<file path="src/rtl/cp0_pkg.sv">
// CP0 register addresses, exception codes and TLB register field positions.
// This package is shared by every CP0 block.
package cp0_pkg;

    // Register addresses as {rd[4:0], sel[2:0]}.
    localparam logic [7:0] CP0_INDEX    = {5'd0,  3'd0};
    localparam logic [7:0] CP0_RANDOM   = {5'd1,  3'd0};
    localparam logic [7:0] CP0_ENTRYLO0 = {5'd2,  3'd0};
    localparam logic [7:0] CP0_ENTRYLO1 = {5'd3,  3'd0};
    localparam logic [7:0] CP0_CONTEXT  = {5'd4,  3'd0};
    localparam logic [7:0] CP0_PAGEMASK = {5'd5,  3'd0};
    localparam logic [7:0] CP0_WIRED    = {5'd6,  3'd0};
    localparam logic [7:0] CP0_BADVADDR = {5'd8,  3'd0};
    localparam logic [7:0] CP0_ENTRYHI  = {5'd10, 3'd0};

    localparam logic [4:0] EXC_MOD  = 5'd1;
    localparam logic [4:0] EXC_TLBL = 5'd2;
    localparam logic [4:0] EXC_TLBS = 5'd3;
    localparam logic [4:0] EXC_ADEL = 5'd4;
    localparam logic [4:0] EXC_ADES = 5'd5;

    localparam int INDEX_P_BIT      = 31;
    localparam int ENTRYLO_W        = 26;
    localparam int ENTRYHI_VPN2_LSB = 13;
    localparam int VPN2_W           = 19;
    localparam int CTX_BADVPN2_LSB  = 4;
    localparam int CTX_PTEBASE_LSB  = 23;
    localparam int PTEBASE_W        = 9;
    localparam int PAGEMASK_LSB     = 13;
    localparam int PAGEMASK_W       = 12;

endpackage

</file>
<file path="src/rtl/cp0_random_ctr.sv">
// Random register: counts down each cycle from TLB_ENTRIES-1 to Wired, then wraps.
// A Wired write restarts the count from the top.
module cp0_random_ctr #(
    parameter int TLB_ENTRIES = 16,
    localparam int IDX_W = $clog2(TLB_ENTRIES)
) (
    input  logic             clk,
    input  logic             rst,
    input  logic [IDX_W-1:0] wired,
    input  logic             wired_we,
    output logic [IDX_W-1:0] random
);

    localparam logic [IDX_W-1:0] TOP = IDX_W'(TLB_ENTRIES - 1);

    logic [IDX_W-1:0] random_q;
    logic [IDX_W-1:0] random_d;

    // '<=' rather than '==' keeps the counter from ever sliding under Wired.
    always_comb begin
        random_d = random_q - 1'b1;
        if (wired_we || random_q <= wired) begin
            random_d = TOP;
        end
    end

    always_ff @(posedge clk) begin
        if (!rst) begin
            random_q <= TOP;
        end else begin
            random_q <= random_d;
        end
    end

    assign random = random_q;

endmodule

</file>
<file path="src/rtl/cp0_tlb_regs.sv">
// CP0 TLB-management registers: Index, Random, EntryLo0/1, Context, PageMask,
// Wired, EntryHi, BadVAddr. Fields are stored individually; reads re-pack them.
module cp0_tlb_regs
    import cp0_pkg::*;
#(
    parameter int TLB_ENTRIES = 16,
    parameter int ASID_W      = 8,
    parameter bit PAGEMASK_EN = 1'b0,
    localparam int IDX_W = $clog2(TLB_ENTRIES)
) (
    input  logic             clk,
    input  logic             rst,
    input  logic             cp0_we,
    input  logic [7:0]       addr,
    input  logic [31:0]      data_in,
    output logic [31:0]      data_out,
    input  logic             tlbp_we,
    input  logic             tlbp_found,
    input  logic [IDX_W-1:0] tlbp_idx,
    input  logic             tlbr_we,
    input  logic [31:0]      tlbr_entryhi,
    input  logic [31:0]      tlbr_entrylo0,
    input  logic [31:0]      tlbr_entrylo1,
    input  logic [31:0]      tlbr_pagemask,
    input  logic             tlb_exc,
    input  logic             adr_exc,
    input  logic [31:0]      badvaddr,
    output logic [IDX_W-1:0] index_out,
    output logic [IDX_W-1:0] random_out,
    output logic [31:0]      entryhi_out,
    output logic [31:0]      entrylo0_out,
    output logic [31:0]      entrylo1_out,
    output logic [31:0]      pagemask_out
);

    logic [IDX_W-1:0]      index_q,    index_d;
    logic                  p_q,        p_d;
    logic [ENTRYLO_W-1:0]  entrylo0_q, entrylo0_d;
    logic [ENTRYLO_W-1:0]  entrylo1_q, entrylo1_d;
    logic [VPN2_W-1:0]     vpn2_q,     vpn2_d;
    logic [ASID_W-1:0]     asid_q,     asid_d;
    logic [PTEBASE_W-1:0]  ptebase_q,  ptebase_d;
    logic [VPN2_W-1:0]     badvpn2_q,  badvpn2_d;
    logic [PAGEMASK_W-1:0] pagemask_q, pagemask_d;
    logic [IDX_W-1:0]      wired_q,    wired_d;
    logic [31:0]           badvaddr_q, badvaddr_d;

    logic                  wired_we;
    logic [IDX_W-1:0]      random;
    logic [31:0]           index_word;
    logic [31:0]           entryhi_word;
    logic [31:0]           pagemask_word;
    logic [31:0]           context_word;

    assign wired_we = cp0_we && (addr == CP0_WIRED);

    // Assignments go lowest priority first so later ones win per field.
    always_comb begin
        index_d    = index_q;
        p_d        = p_q;
        entrylo0_d = entrylo0_q;
        entrylo1_d = entrylo1_q;
        vpn2_d     = vpn2_q;
        asid_d     = asid_q;
        ptebase_d  = ptebase_q;
        badvpn2_d  = badvpn2_q;
        pagemask_d = pagemask_q;
        wired_d    = wired_q;
        badvaddr_d = badvaddr_q;

        if (cp0_we) begin
            case (addr)
                CP0_INDEX:    index_d    = data_in[IDX_W-1:0];
                CP0_ENTRYLO0: entrylo0_d = data_in[ENTRYLO_W-1:0];
                CP0_ENTRYLO1: entrylo1_d = data_in[ENTRYLO_W-1:0];
                CP0_CONTEXT:  ptebase_d  = data_in[CTX_PTEBASE_LSB +: PTEBASE_W];
                CP0_ENTRYHI: begin
                    vpn2_d = data_in[ENTRYHI_VPN2_LSB +: VPN2_W];
                    asid_d = data_in[ASID_W-1:0];
                end
                CP0_PAGEMASK: begin
                    if (PAGEMASK_EN) pagemask_d = data_in[PAGEMASK_LSB +: PAGEMASK_W];
                end
                CP0_WIRED: begin
                    if (data_in < 32'(TLB_ENTRIES)) wired_d = data_in[IDX_W-1:0];
                end
                default: ;
            endcase
        end

        if (tlbp_we) begin
            if (tlbp_found) begin
                index_d = tlbp_idx;
                p_d     = 1'b0;
            end else begin
                p_d     = 1'b1;
            end
        end

        if (tlbr_we) begin
            vpn2_d     = tlbr_entryhi[ENTRYHI_VPN2_LSB +: VPN2_W];
            asid_d     = tlbr_entryhi[ASID_W-1:0];
            entrylo0_d = tlbr_entrylo0[ENTRYLO_W-1:0];
            entrylo1_d = tlbr_entrylo1[ENTRYLO_W-1:0];
            if (PAGEMASK_EN) pagemask_d = tlbr_pagemask[PAGEMASK_LSB +: PAGEMASK_W];
        end

        if (tlb_exc) begin
            vpn2_d    = badvaddr[ENTRYHI_VPN2_LSB +: VPN2_W];
            badvpn2_d = badvaddr[ENTRYHI_VPN2_LSB +: VPN2_W];
        end

        if (tlb_exc || adr_exc) begin
            badvaddr_d = badvaddr;
        end
    end

    always_ff @(posedge clk) begin
        if (!rst) begin
            index_q    <= '0;
            p_q        <= 1'b0;
            entrylo0_q <= '0;
            entrylo1_q <= '0;
            vpn2_q     <= '0;
            asid_q     <= '0;
            ptebase_q  <= '0;
            badvpn2_q  <= '0;
            pagemask_q <= '0;
            wired_q    <= '0;
            badvaddr_q <= '0;
        end else begin
            index_q    <= index_d;
            p_q        <= p_d;
            entrylo0_q <= entrylo0_d;
            entrylo1_q <= entrylo1_d;
            vpn2_q     <= vpn2_d;
            asid_q     <= asid_d;
            ptebase_q  <= ptebase_d;
            badvpn2_q  <= badvpn2_d;
            pagemask_q <= pagemask_d;
            wired_q    <= wired_d;
            badvaddr_q <= badvaddr_d;
        end
    end

    cp0_random_ctr #(
        .TLB_ENTRIES(TLB_ENTRIES)
    ) u_random (
        .clk      (clk),
        .rst      (rst),
        .wired    (wired_q),
        .wired_we (wired_we),
        .random   (random)
    );

    always_comb begin
        index_word                          = '0;
        index_word[INDEX_P_BIT]             = p_q;
        index_word[IDX_W-1:0]               = index_q;
        entryhi_word                        = '0;
        entryhi_word[ENTRYHI_VPN2_LSB +: VPN2_W] = vpn2_q;
        entryhi_word[ASID_W-1:0]            = asid_q;
        pagemask_word                       = '0;
        pagemask_word[PAGEMASK_LSB +: PAGEMASK_W] = pagemask_q;
        context_word                        = '0;
        context_word[CTX_PTEBASE_LSB +: PTEBASE_W] = ptebase_q;
        context_word[CTX_BADVPN2_LSB +: VPN2_W]    = badvpn2_q;
    end

    always_comb begin
        case (addr)
            CP0_INDEX:    data_out = index_word;
            CP0_RANDOM:   data_out = 32'(random);
            CP0_ENTRYLO0: data_out = 32'(entrylo0_q);
            CP0_ENTRYLO1: data_out = 32'(entrylo1_q);
            CP0_CONTEXT:  data_out = context_word;
            CP0_PAGEMASK: data_out = pagemask_word;
            CP0_WIRED:    data_out = 32'(wired_q);
            CP0_BADVADDR: data_out = badvaddr_q;
            CP0_ENTRYHI:  data_out = entryhi_word;
            default:      data_out = '0;
        endcase
    end

    assign index_out    = index_q;
    assign random_out   = random;
    assign entryhi_out  = entryhi_word;
    assign entrylo0_out = 32'(entrylo0_q);
    assign entrylo1_out = 32'(entrylo1_q);
    assign pagemask_out = pagemask_word;

    // Read-back bits outside the writable fields are dropped by design.
    logic unused_tlbr_bits;
    assign unused_tlbr_bits = ^{tlbr_entryhi, tlbr_entrylo0, tlbr_entrylo1, tlbr_pagemask};

endmodule

</file>
<file path="config.mk">
export PLATFORM = ihp-sg13g2
export DESIGN_NAME = cp0_tlb_regs
export DESIGN_NICKNAME = d
export VERILOG_FILES = /design/src/rtl/cp0_pkg.sv /design/src/rtl/cp0_random_ctr.sv /design/src/rtl/cp0_tlb_regs.sv
export SDC_FILE = /design/constraint.sdc
export NUM_CORES = 1
export LEC_CHECK = 0
export BUFFER_PORTS_ARGS = -buffer_cell sg13g2_buf_4
export CAP_MARGIN = 20
export CELL_PAD_IN_SITES_DETAIL_PLACEMENT = 1
export CELL_PAD_IN_SITES_GLOBAL_PLACEMENT = 1
export CORE_MARGIN = 25
export CORE_UTILIZATION = 39
export CTS_CLUSTER_SIZE = 4
export DETAILED_ROUTE_END_ITERATION = 12
export PLACE_DENSITY = 0.93
export SLEW_MARGIN = 30
export SYNTH_ARGS = -nofsm -noshare
export SYNTH_HDL_FRONTEND = slang
export SYNTH_SLANG_ARGS = --single-unit
</file>
<file path="constraint.sdc">
create_clock -name clk -period 1.8 [get_ports clk]
set_input_delay 0.36 -clock clk [delete_from_list [all_inputs] [get_ports clk]]
set_output_delay 0.36 -clock clk [all_outputs]
set_load 0.02 [all_outputs]
</file>
# Word level (Yosys, flattened, before mapping)
# Index checks and enable logic that the tools add are counted.
totals:
  input_bits: 212
  out_inout_bits: 168
  reg_bits: 152
  word_cells: 58
op_classes:
  muxes: 19
  eq_ne: 7
  n_lt_le_gt_ge: 2
  addsub: 1
  n_bitwise: 1
  n_reduce_logical: 17
ops:
  columns: ["operator", "n"]
  rows:
  - ["one-hot mux 32 bit (8 select lines)", 1]
  - ["two-way mux 26 bit", 6]
  - ["two-way mux 19 bit", 4]
  - ["less-than comparator 32 x 5 -> 1 bit, second input constant", 1]
  - ["two-way mux 8 bit", 3]
  - ["equality test 8 x 5 -> 1 bit, second input constant", 2]
  - ["equality test 8 x 6 -> 1 bit, second input constant", 2]
  - ["equality test 8 x 7 -> 1 bit, second input constant", 2]
  - ["two-way mux 4 bit", 4]
  - ["AND reduction 2 bit", 5]
  - ["equality test 8 x 4 -> 1 bit, second input constant", 1]
  - ["logical NOT 8 bit", 1]
  - ["nonzero test 2 bit", 4]
  - ["nonzero test 3 bit", 2]
  - ["<= comparator 4 bit", 1]
  - ["subtractor 4 x 1 -> 4 bit, second input constant", 1]
  - ["AND reduction 3 bit", 1]
  - ["logical OR 1 bit", 2]
  - ["OR reduction 2 bit", 1]
  - ["logical AND 1 bit", 1]
  - ["two-way mux 1 bit", 1]
  - ["inverter 1 bit", 1]

# Logic depth before layout (Yosys ltp)
# Gate-level depths: netlist (run 1).
depth:
  word_depth: 5
  depth_mapped: 9
  ltp_nobuf: 5

# Hierarchy
# A second synthesis (run 1) with hierarchy kept.
unflattened:
  cells_unflattened: 1143
  area_unflattened_um2: 17225.5
by_module_without_submodules:
  columns: ["mod", "instances", "cells_each", "area_each_um2", "seq_area_each_um2"]
  rows:
  - ["cp0_tlb_regs", 1, 1111, 16771.9, 7250.3]
  - ["cp0_random_ctr", 1, 32, 453.6, 196.0]

# Least setup slack after synthesis (run 1)
# Ideal clock, no wire load.
synth_path:
  path_type: "input -> output"
  from: "input addr[0]"
  to: "output data_out[21]"
  slack_ns: 0.195
  required_time_ns: 1.440
  n_path_buf: 2
  cell_stages: 6
  arrival_ns: 1.245
  path_cell_list: "or4_1 -> buf_1 -> nor4_2 -> buf_1 -> a22oi_1 -> o21ai_1"
synth_via:
  elab_chain_len: 2
  word_cells_on_any_way: 9
  cone_classes: "eq/ne: 7; mux: 1; reduce/logical: 1"
synth_rtl:
  columns: ["item", "line", "text"]
  rows:
  - ["from (decl)", "cp0_tlb_regs.sv:14", "input logic [7:0] addr,"]
  - ["equality test 8 x 4 -> 1 bit, or another cell as far along", "cp0_tlb_regs.sv:171", "case (addr)"]
  - ["one-hot mux 32 bit (8 select lines) (*)", "cp0_tlb_regs.sv:171", null]
  - ["to (decl)", "cp0_tlb_regs.sv:16", "output logic [31:0] data_out,"]
# Every way passes the cells marked *; elsewhere a longest branch is shown, timed or not.

# Worst setup path in the final report (run 1)
layout_path:
  from: "input addr[1]"
  to: "output data_out[0]"
# Same word-level chain as after synthesis.

==> impl.org, run 1 <==
** STA
- Max-fanout violation count :: 1
- Final count of pins violating max slew :: 0
- Count of endpoints failing hold in the final timing report :: 0
- Dividing the final minimum period by the clock period gives 104%.
- Fin crit period :: 1.87 ns
- Setup repair after global routing could not meet its margin everywhere.
- Final critical-path setup slack :: -0.0701 ns
- Max transition margin :: between 80 and 90%
- Setup violations remaining at the end of the flow were counted as 7.
- Worst setup skew after layout :: 0.00241 ns
- For the pin with the worst max-slew slack, the measured transition is ~0.33 ns.
- Max frequency :: ~530 MHz
- Hold Worst Slack :: approximately 0.16 ns

** Routing
- Routed wire length per instance :: 42.2 µm
- First-pass iteration count of the detailed router :: 5
- After detailed routing, no signal wire sits above Metal5.
- After detailed routing, the total wire length is roughly 70 mm.
- Per-cell via count in the routed design :: approximately 6.6
- Initial DRC count :: between 1k and 1.5k
- After detailed routing, the Metal4 layer carries 6.35 mm of wire.
- In the routed design, unresolved DRC markers number 0.
- Via Count :: between 10k and 15k
- Metal3 layer wire length in the routed design :: ~29 mm
- For this block, wires on Metal2 add up to between 30 and 40 mm.
- The count of nets left with antenna violations once routing finished came out at 0.

** Clock tree
- Master cell of the clock root buffer :: sg13g2_buf_8
- TritonCTS clock tree :: built
- Counting every sink on the clock net gives 152.
- The clock passes through at most 3 buffers.
- Clock latency on the worst-skew pair, taken at its later pin, is approximately 0.38 ns.
- For this design, the CTS-stage hold fixing added 0 buffers.
- Clock-pin slew was measured on the worst setup and hold paths at about 0.030 ns.
- Total clock buffers created by CTS :: 49
- The clock tree synthesis step divided the H-tree into 5 levels.

** Yosys
- After synthesis, flip-flops and latches occupy 45.9% of the total area.
- Average cell area after synthesis :: about 15 µm²
- Area share of the largest cell type after synthesis :: between 40 and 50%
- The netlist uses 32 different library cells.
- The cell area that synthesis handed to floorplanning was 16,200 µm².
- Top post-synthesis cells by area :: sg13g2_dfrbpq_1 (46%), sg13g2_mux2_1 (5.7%), sg13g2_o21ai_1 (5.7%)
- Synthesis produced a netlist whose cell count is 1,090.
- Synth Register Bits :: approximately 150
- Yosys warning count :: 1
- Largest area contributor in the synthesized netlist :: sg13g2_dfrbpq_1

** Worst setup path
- Together, buffers and inverters on the worst path number 4.
- The critical path starts at addr[1].
- Slowest Stage Delay on Critical Path :: 0.20 ns
- The signal on the critical path passes through buf_8 -> nor3_1 -> nand2_1 -> buf_1 -> buf_1 -> nor3_1 -> a21oi_1 -> o21ai_1 -> buf_4.
- Reg2Reg Launch Point :: u_random.random[0]
- Critical Setup Path Class :: in2out
- The kind of cell with the highest combined delay along the critical path is simple AND/OR/NAND/NOR gates.
- The worst setup path is captured at an output pin.
- Of all nets on the critical path, the largest fanout is 4.
- At the worst endpoint, the required time is ~1.4 ns.
- STA puts the critical path data arrival time at approximately 1.5 ns.
- On the critical path, the stage with the largest delay is an instance of sg13g2_nor3_1.
- Setup crit start kind :: input pin

** Power
- Ratio of total power to cell area :: around 420 nW/µm²
- Worst IR drop on VDD :: around 14 mV
- The design draws between 0.01 and 0.015 W.
- Leakage power :: 1040 nW

** Finish
- Fillcell total :: 2,779
- N_diodes :: 0
- Compared with the post-synthesis result, the final layout area differs by 47.2%.
- The post-route netlist has about a quarter of its cells at a drive strength greater than 1.
- Summing all non-filler instances in the final layout gives an area of 23,900 µm².
- Leaving out fill and tap cells, the most frequent cell in the layout is sg13g2_buf_4.
- Nets :: around 1.9k
- Commonest non-fill, non-tap cells in the layout :: sg13g2_buf_4 (287), sg13g2_dfrbpq_1 (152), sg13g2_tiehi (152)
- Share of the core filled with cells :: about three fifths

** Placed design
- The wire-length estimate of the detail-placed layout is approximately 51 mm.
- Placement-stage worst setup slack :: -0.0432 ns
- Final Wtd Congestion :: 0.610
- Port Buffer Count :: ~280
- Area after detailed placement :: 21,900 µm²

** Job
- Across the run, the number of max-cap violations was 0.

** Floorplan
- Die footprint :: 64,500 µm²
- Core outline area :: between 40,000 and 50,000 µm²
- The floorplan step set the die width to 254 µm.
- Row generation in the floorplan step produced 53 rows.
- Count of inserted tapcells :: 0
- Pin placement for this block handled 380 I/O pins.
- From bottom edge to top edge, the die measures roughly 250 µm.
- The initial utilization of the core area, before any placement, comes to approximately 40%.

** Global routing
- Antenna violations before repair :: 0
- Largest net degree at the start of global routing :: 17
- The via count of the first global-routing pass came to 10.7k.
- First-pass GRT wire length :: around 94 mm
- Global router's overall resource usage :: 13.3%
- The total overflow left after global routing is 0.

** Status
- The final reports fail on max-fanout violations, negative setup slack.
- Status :: complete, but fails checks

** Min path
- In this run the most critical hold path is launched from badvaddr[10].
- Class of the tightest hold or removal check :: in2reg
==> state kept, by name, summed over array words and instances, names as in the netlist <==
register and count:
badvaddr_q 32, entrylo0_q 26, entrylo1_q 26, badvpn2_q 19, vpn2_q 19, ptebase_q 9, asid_q 8, index_out 4
u_random.random 4, wired_q 4, p_q 1
==> final cells by class <==
| class | instances | area (µm²) | area share (%) |
|---|---|---|---|
| sequential | 152 | 7450 | 31.2 |
| clock buffer | 49 | 1500 | 6.30 |
| timing repair buffer | 461 | 5930 | 24.8 |
| multi-input combinational | 767 | 7410 | 31.0 |
| inverter | 15 | 81.6 | 0.342 |
| clock inverter | 8 | 43.5 | 0.182 |
| tie | 201 | 1460 | 6.11 |
==> worst paths after layout <==
kind,end,slack [ns],depth (start not counted)
worst max-delay path,data_out[0],-0.07,9
worst min-delay path,badvaddr_q[10],0.16,3
worst max register to register,u_random.random[1],0.57,5
worst min register to register,badvaddr_q[4],0.30,2
==> cell families (layout without fill, tap and decap cells) <==
logic type             after synthesis  after routing  synth area share (%)
XOR/XNOR                             2              2                 0.179
AND/OR/NAND/NOR                    476            476                  25.7
flip-flops                         152            152                  45.9
AO/OA/AOI/OAI                      238            238                  14.0
multiplexers                        51             51                  5.71
other                                2            201                0.0895
buffers and inverters              169            533                  8.48
==> Yosys cell counts <==
cell type / number
sg13g2_nor3_2: 1
sg13g2_nand3b_1: 2
sg13g2_a221oi_1: 4
sg13g2_nor2_1: 104
sg13g2_nand2_2: 1
sg13g2_and3_1: 2
sg13g2_tiehi: 1
sg13g2_xor2_1: 1
sg13g2_or2_1: 2
sg13g2_and2_1: 11
sg13g2_tielo: 1
sg13g2_buf_1: 123
sg13g2_nand2b_1: 10
sg13g2_dfrbpq_1: 152
sg13g2_nor4_1: 77
sg13g2_mux2_1: 51
sg13g2_a21oi_1: 84
sg13g2_or4_1: 1
sg13g2_o21ai_1: 102
sg13g2_xnor2_1: 1
sg13g2_nor4_2: 4
sg13g2_nor3_1: 74
sg13g2_inv_1: 15
sg13g2_nor2b_1: 33
sg13g2_buf_8: 3
sg13g2_buf_2: 14
sg13g2_nor2_2: 2
sg13g2_nand2_1: 109
sg13g2_a22oi_1: 48
sg13g2_nand4_1: 3
sg13g2_buf_4: 14
sg13g2_nand3_1: 40
==> per-stage QoR <==
stage               TNS (ns)  instances
floorplan                  0       1289
global placement     -0.0467       1583
detailed placement    -0.402       1583
CTS                  -0.0555       1644
global route           -1.42       1653
finish                -0.170       1653
==> timing repair <==
action | in CTS | in global routing
resized for setup | 5 | 28
setup buffers | 4 | 10
pin swaps | 5 | 22
endpoints found under the setup margin | 23 | 27
==> power breakdown <==
part           internal (W)  switching (W)
Sequential          0.00478       0.000128
Combinational      0.000525       0.000682
Clock               0.00265        0.00135
Total               0.00796        0.00216
==> routing by layer <==
layer   up-vias  GRT usage [%]
Metal1     4858              -
Metal2     5384           33.5
Metal3      671           19.6
Metal4       14           1.81
Metal5        -              0
==> worst min-delay path, delay by kind of cell <==
kind	cells	cell delay (ns)
buffers and inverters	1	0.06
AOI/OAI and AO/OA	2	0.09
Note: power is estimated with default switching activity, not from simulation.
==> run 2, diff against run 1 <==
- SKIP_LAST_GASP: unset -> 1
==> run 2 against run 1 <==
Effect of this change:
- the flow still finishes with violations (max-fanout violations, negative setup slack)
- clock power about the same
- combinational power about the same
- clock skew up 0.00055 ns
- core utilization about the same
- power about the same
- via count down 0.20%
- first-iteration DRC count up 4.4%
- register-to-register slack worse by 0.05 ns
- hold slack better by 0.0033 ns
- maximum frequency up 0.11%
- worst setup slack better by 0.0020 ns
- wire length down 0.66%
- critical path type unchanged
- largest power group unchanged
- highest routed layer unchanged
==> impl.org, run 2 (synthesized netlist as in run 1, its figures left out) <==
** Clock tree
- H-tree lvl count :: 5
- Clock tree synthesis found a total of 152 sinks.
- Total clock buffers created by CTS :: 49
- Master cell of the clock root buffer :: sg13g2_buf_8
- Max Buffers Root-to-Sink :: 3
- Clock latency on the worst-skew pair :: ~0.38 ns
- Post-CTS clock slew at the launch and capture registers of the worst setup and hold paths :: 0.03 ns
- TritonCTS clock tree :: built

** Status
- The checks that failed: max-fanout violations, negative setup slack.
- The run finished, with violations left.

** Placed design
- Final Wtd Congestion :: 0.610
- Port Buffer Count :: approximately 280
- Detailed placement ended at an HPWL of approximately 51 mm.
- Summing all placed instances gives a cell area of between 20,000 and 25,000 µm².

** Floorplan
- The die is 254 µm wide.
- Die footprint :: about 64,000 µm²
- between 300 and 400 I/O pins were placed.
- Die Ht :: 254 µm
- Count of inserted tapcells :: 0
- Core outline area :: between 40,000 and 50,000 µm²
- The initial utilization of the core area, before any placement, comes to between 30 and 40%.
- Number of placement rows :: 53

** Finish
- Nets :: about 1.9k
- Non-Filler Cell Area, Final :: around 24,000 µm²
- Fillcell total :: between 2k and 3k
- Most frequent standard cell in the layout excluding fill and tap cells :: sg13g2_buf_4
- The multi-input combinational cells in the finished layout cover a total of 7410 µm².
- The repair_antennas step left the layout with diodes totalling 0.
- Cells with a size suffix above 1 make up approximately a quarter of the layout.
- Relative area change from synthesis to final layout :: 47.2%
- Registers take 7450 µm².
- Counting flops per register, the top entry is badvaddr_q.
- Commonest non-fill, non-tap cells in the layout :: sg13g2_buf_4 (287), sg13g2_dfrbpq_1 (152), sg13g2_tiehi (152)
- Top Registers :: badvaddr_q: 32 flops, entrylo0_q: 26 flops, entrylo1_q: 26 flops
- Largest register FFs :: 32

** STA
- Final worst-path cycle share :: 104%
- Slew at the pin closest to its max-slew limit :: approximately 0.34 ns
- Max-fanout violation count :: 1
- The final number of max-transition violations came to 0.
- Setup slack on the critical path of the routed design comes to -0.0681 ns.
- Max transition margin :: between 80 and 90%
- Setup violations, final :: 13
- Worst setup skew after layout :: about 0.003 ns
- Based on the critical path, the design can be clocked at up to 535 MHz.
- Total negative slack :: -0.427 ns
- Fin crit period :: between 1.5 and 2 ns
- Setup repair after global routing could not meet its margin everywhere.
- The final hold violation count came to 0.

** Job
- Max-cap check violation count :: 0

** Worst setup path
- Data arrives at the worst endpoint at between 1.5 and 2 ns.
- Data required time at the worst endpoint :: between 1 and 1.5 ns
- Critical-path maximum fanout :: 8
- Critical Setup Path Class :: in2out
- STA classifies the critical path startpoint as an input pin.
- The worst register-to-register path has a depth of 5.
- The worst setup path is captured at an output pin.

** Routing
- Via Count :: about 11k
- Residual DRC count :: 0
- Dividing the detail-routed wire length by the instance count gives around 42 µm.
- Total routed wirelength :: 69.2 mm
- Count of nets left with antenna violations after detail routing :: 0
- After detailed routing, the number of vias per cell comes to approximately 6.6.
- For this block, the initial DRC count from the detailed router was 1,180.
- The first detailed-routing pass took 5 iterations.

** Global routing
- The via count of the first global-routing pass came to roughly 11k.
- First-pass GRT wire length :: about 94 mm
- Antenna violations before repair :: 0
- Largest net degree at the start of global routing :: 17
- Global router's overall resource usage :: between 10% and 20%
- For this run the aggregate overflow at the end of global routing stands at 0.

** Power
- Ratio of total power to cell area :: between 400 and 500 nW/µm²
- Overall power :: 0.0101 W
- In this run the static leakage power is 1040 nW.
- Worst IR drop on VDD :: about 12 mV

** Min path
- Class of the tightest hold or removal check :: in2reg
- Number of stages on the worst hold path :: 3
-- run 2: changes by cell type in the layout (fill, tap and decap cells not counted) --
cell            previous run  this run
sg13g2_nand2_2             5         4
sg13g2_nand2_1           105       106
-- run 2: area by class of cell --
class	instances	area share, %
Sequential cell	152	31.2
Multi-Input combinational cell	767	31.0
Timing Repair Buffer	461	24.8
Clock buffer	49	6.30
Tie cell	201	6.11
Inverter	15	0.342
Clock inverter	8	0.182
-- run 2: worst max-delay path, stage by stage --
cell and delay (ns):
sg13g2_buf_8 0.06, sg13g2_or4_1 0.27, sg13g2_nor4_2 0.19, sg13g2_buf_8 0.13, sg13g2_buf_16 0.08, sg13g2_buf_8 0.07, sg13g2_a22oi_1 0.08, sg13g2_o21ai_1 0.09
sg13g2_buf_4 0.16
-- run 2: metrics by stage --
stage	hold WS, ns	instances	setup slack, ns	utilization [%]
2_1_floorplan	0.273	1289	0.195	-
3_3_place_gp	0.285	1583	-0.0167	53.9
3_5_place_dp	0.296	1583	-0.0432	53.9
4_1_cts	0.147	1644	-0.0306	57.9
5_1_grt	0.134	1653	-0.112	58.7
6_report	0.166	1653	-0.0681	58.7
-- run 2: final timing paths --
| check | startpoint | endpoint | slack (ns) |
|---|---|---|---|
| worst max-delay path | addr[1] | data_out[19] | -0.07 |
| worst min-delay path | badvaddr[9] | badvaddr_q[9] | 0.17 |
| worst max register to register | u_random.random[0] | u_random.random[1] | 0.52 |
| worst min register to register | badvaddr_q[4] | badvaddr_q[4] | 0.30 |
-- run 2: power by group --
part | switching [W] | total, W | internal (W)
sequential | 0.000127 | 0.00491 | 0.00478
clock | 0.00135 | 0.00400 | 0.00265
combinational | 0.000679 | 0.00120 | 0.000525
total | 0.00215 | 0.0101 | 0.00796
-- run 2: layer usage --
metal   wire (µm)  vias to the layer above  track usage, %
Metal1          -                     4866               -
Metal3      28600                      651            19.6
Metal4       6110                        6            1.81
Metal2      34500                     5382            33.5
Metal5         38                        -               0
-- run 2: what timing repair did --
action / 4_1_cts / 5_1_grt
setup buffers: 4 / 10
resized for setup: 5 / 27
hold buffers: 0 / 0
gates cloned: 0 / 0
endpoints found under the setup margin: 23 / 27
pin swaps: 5 / 21
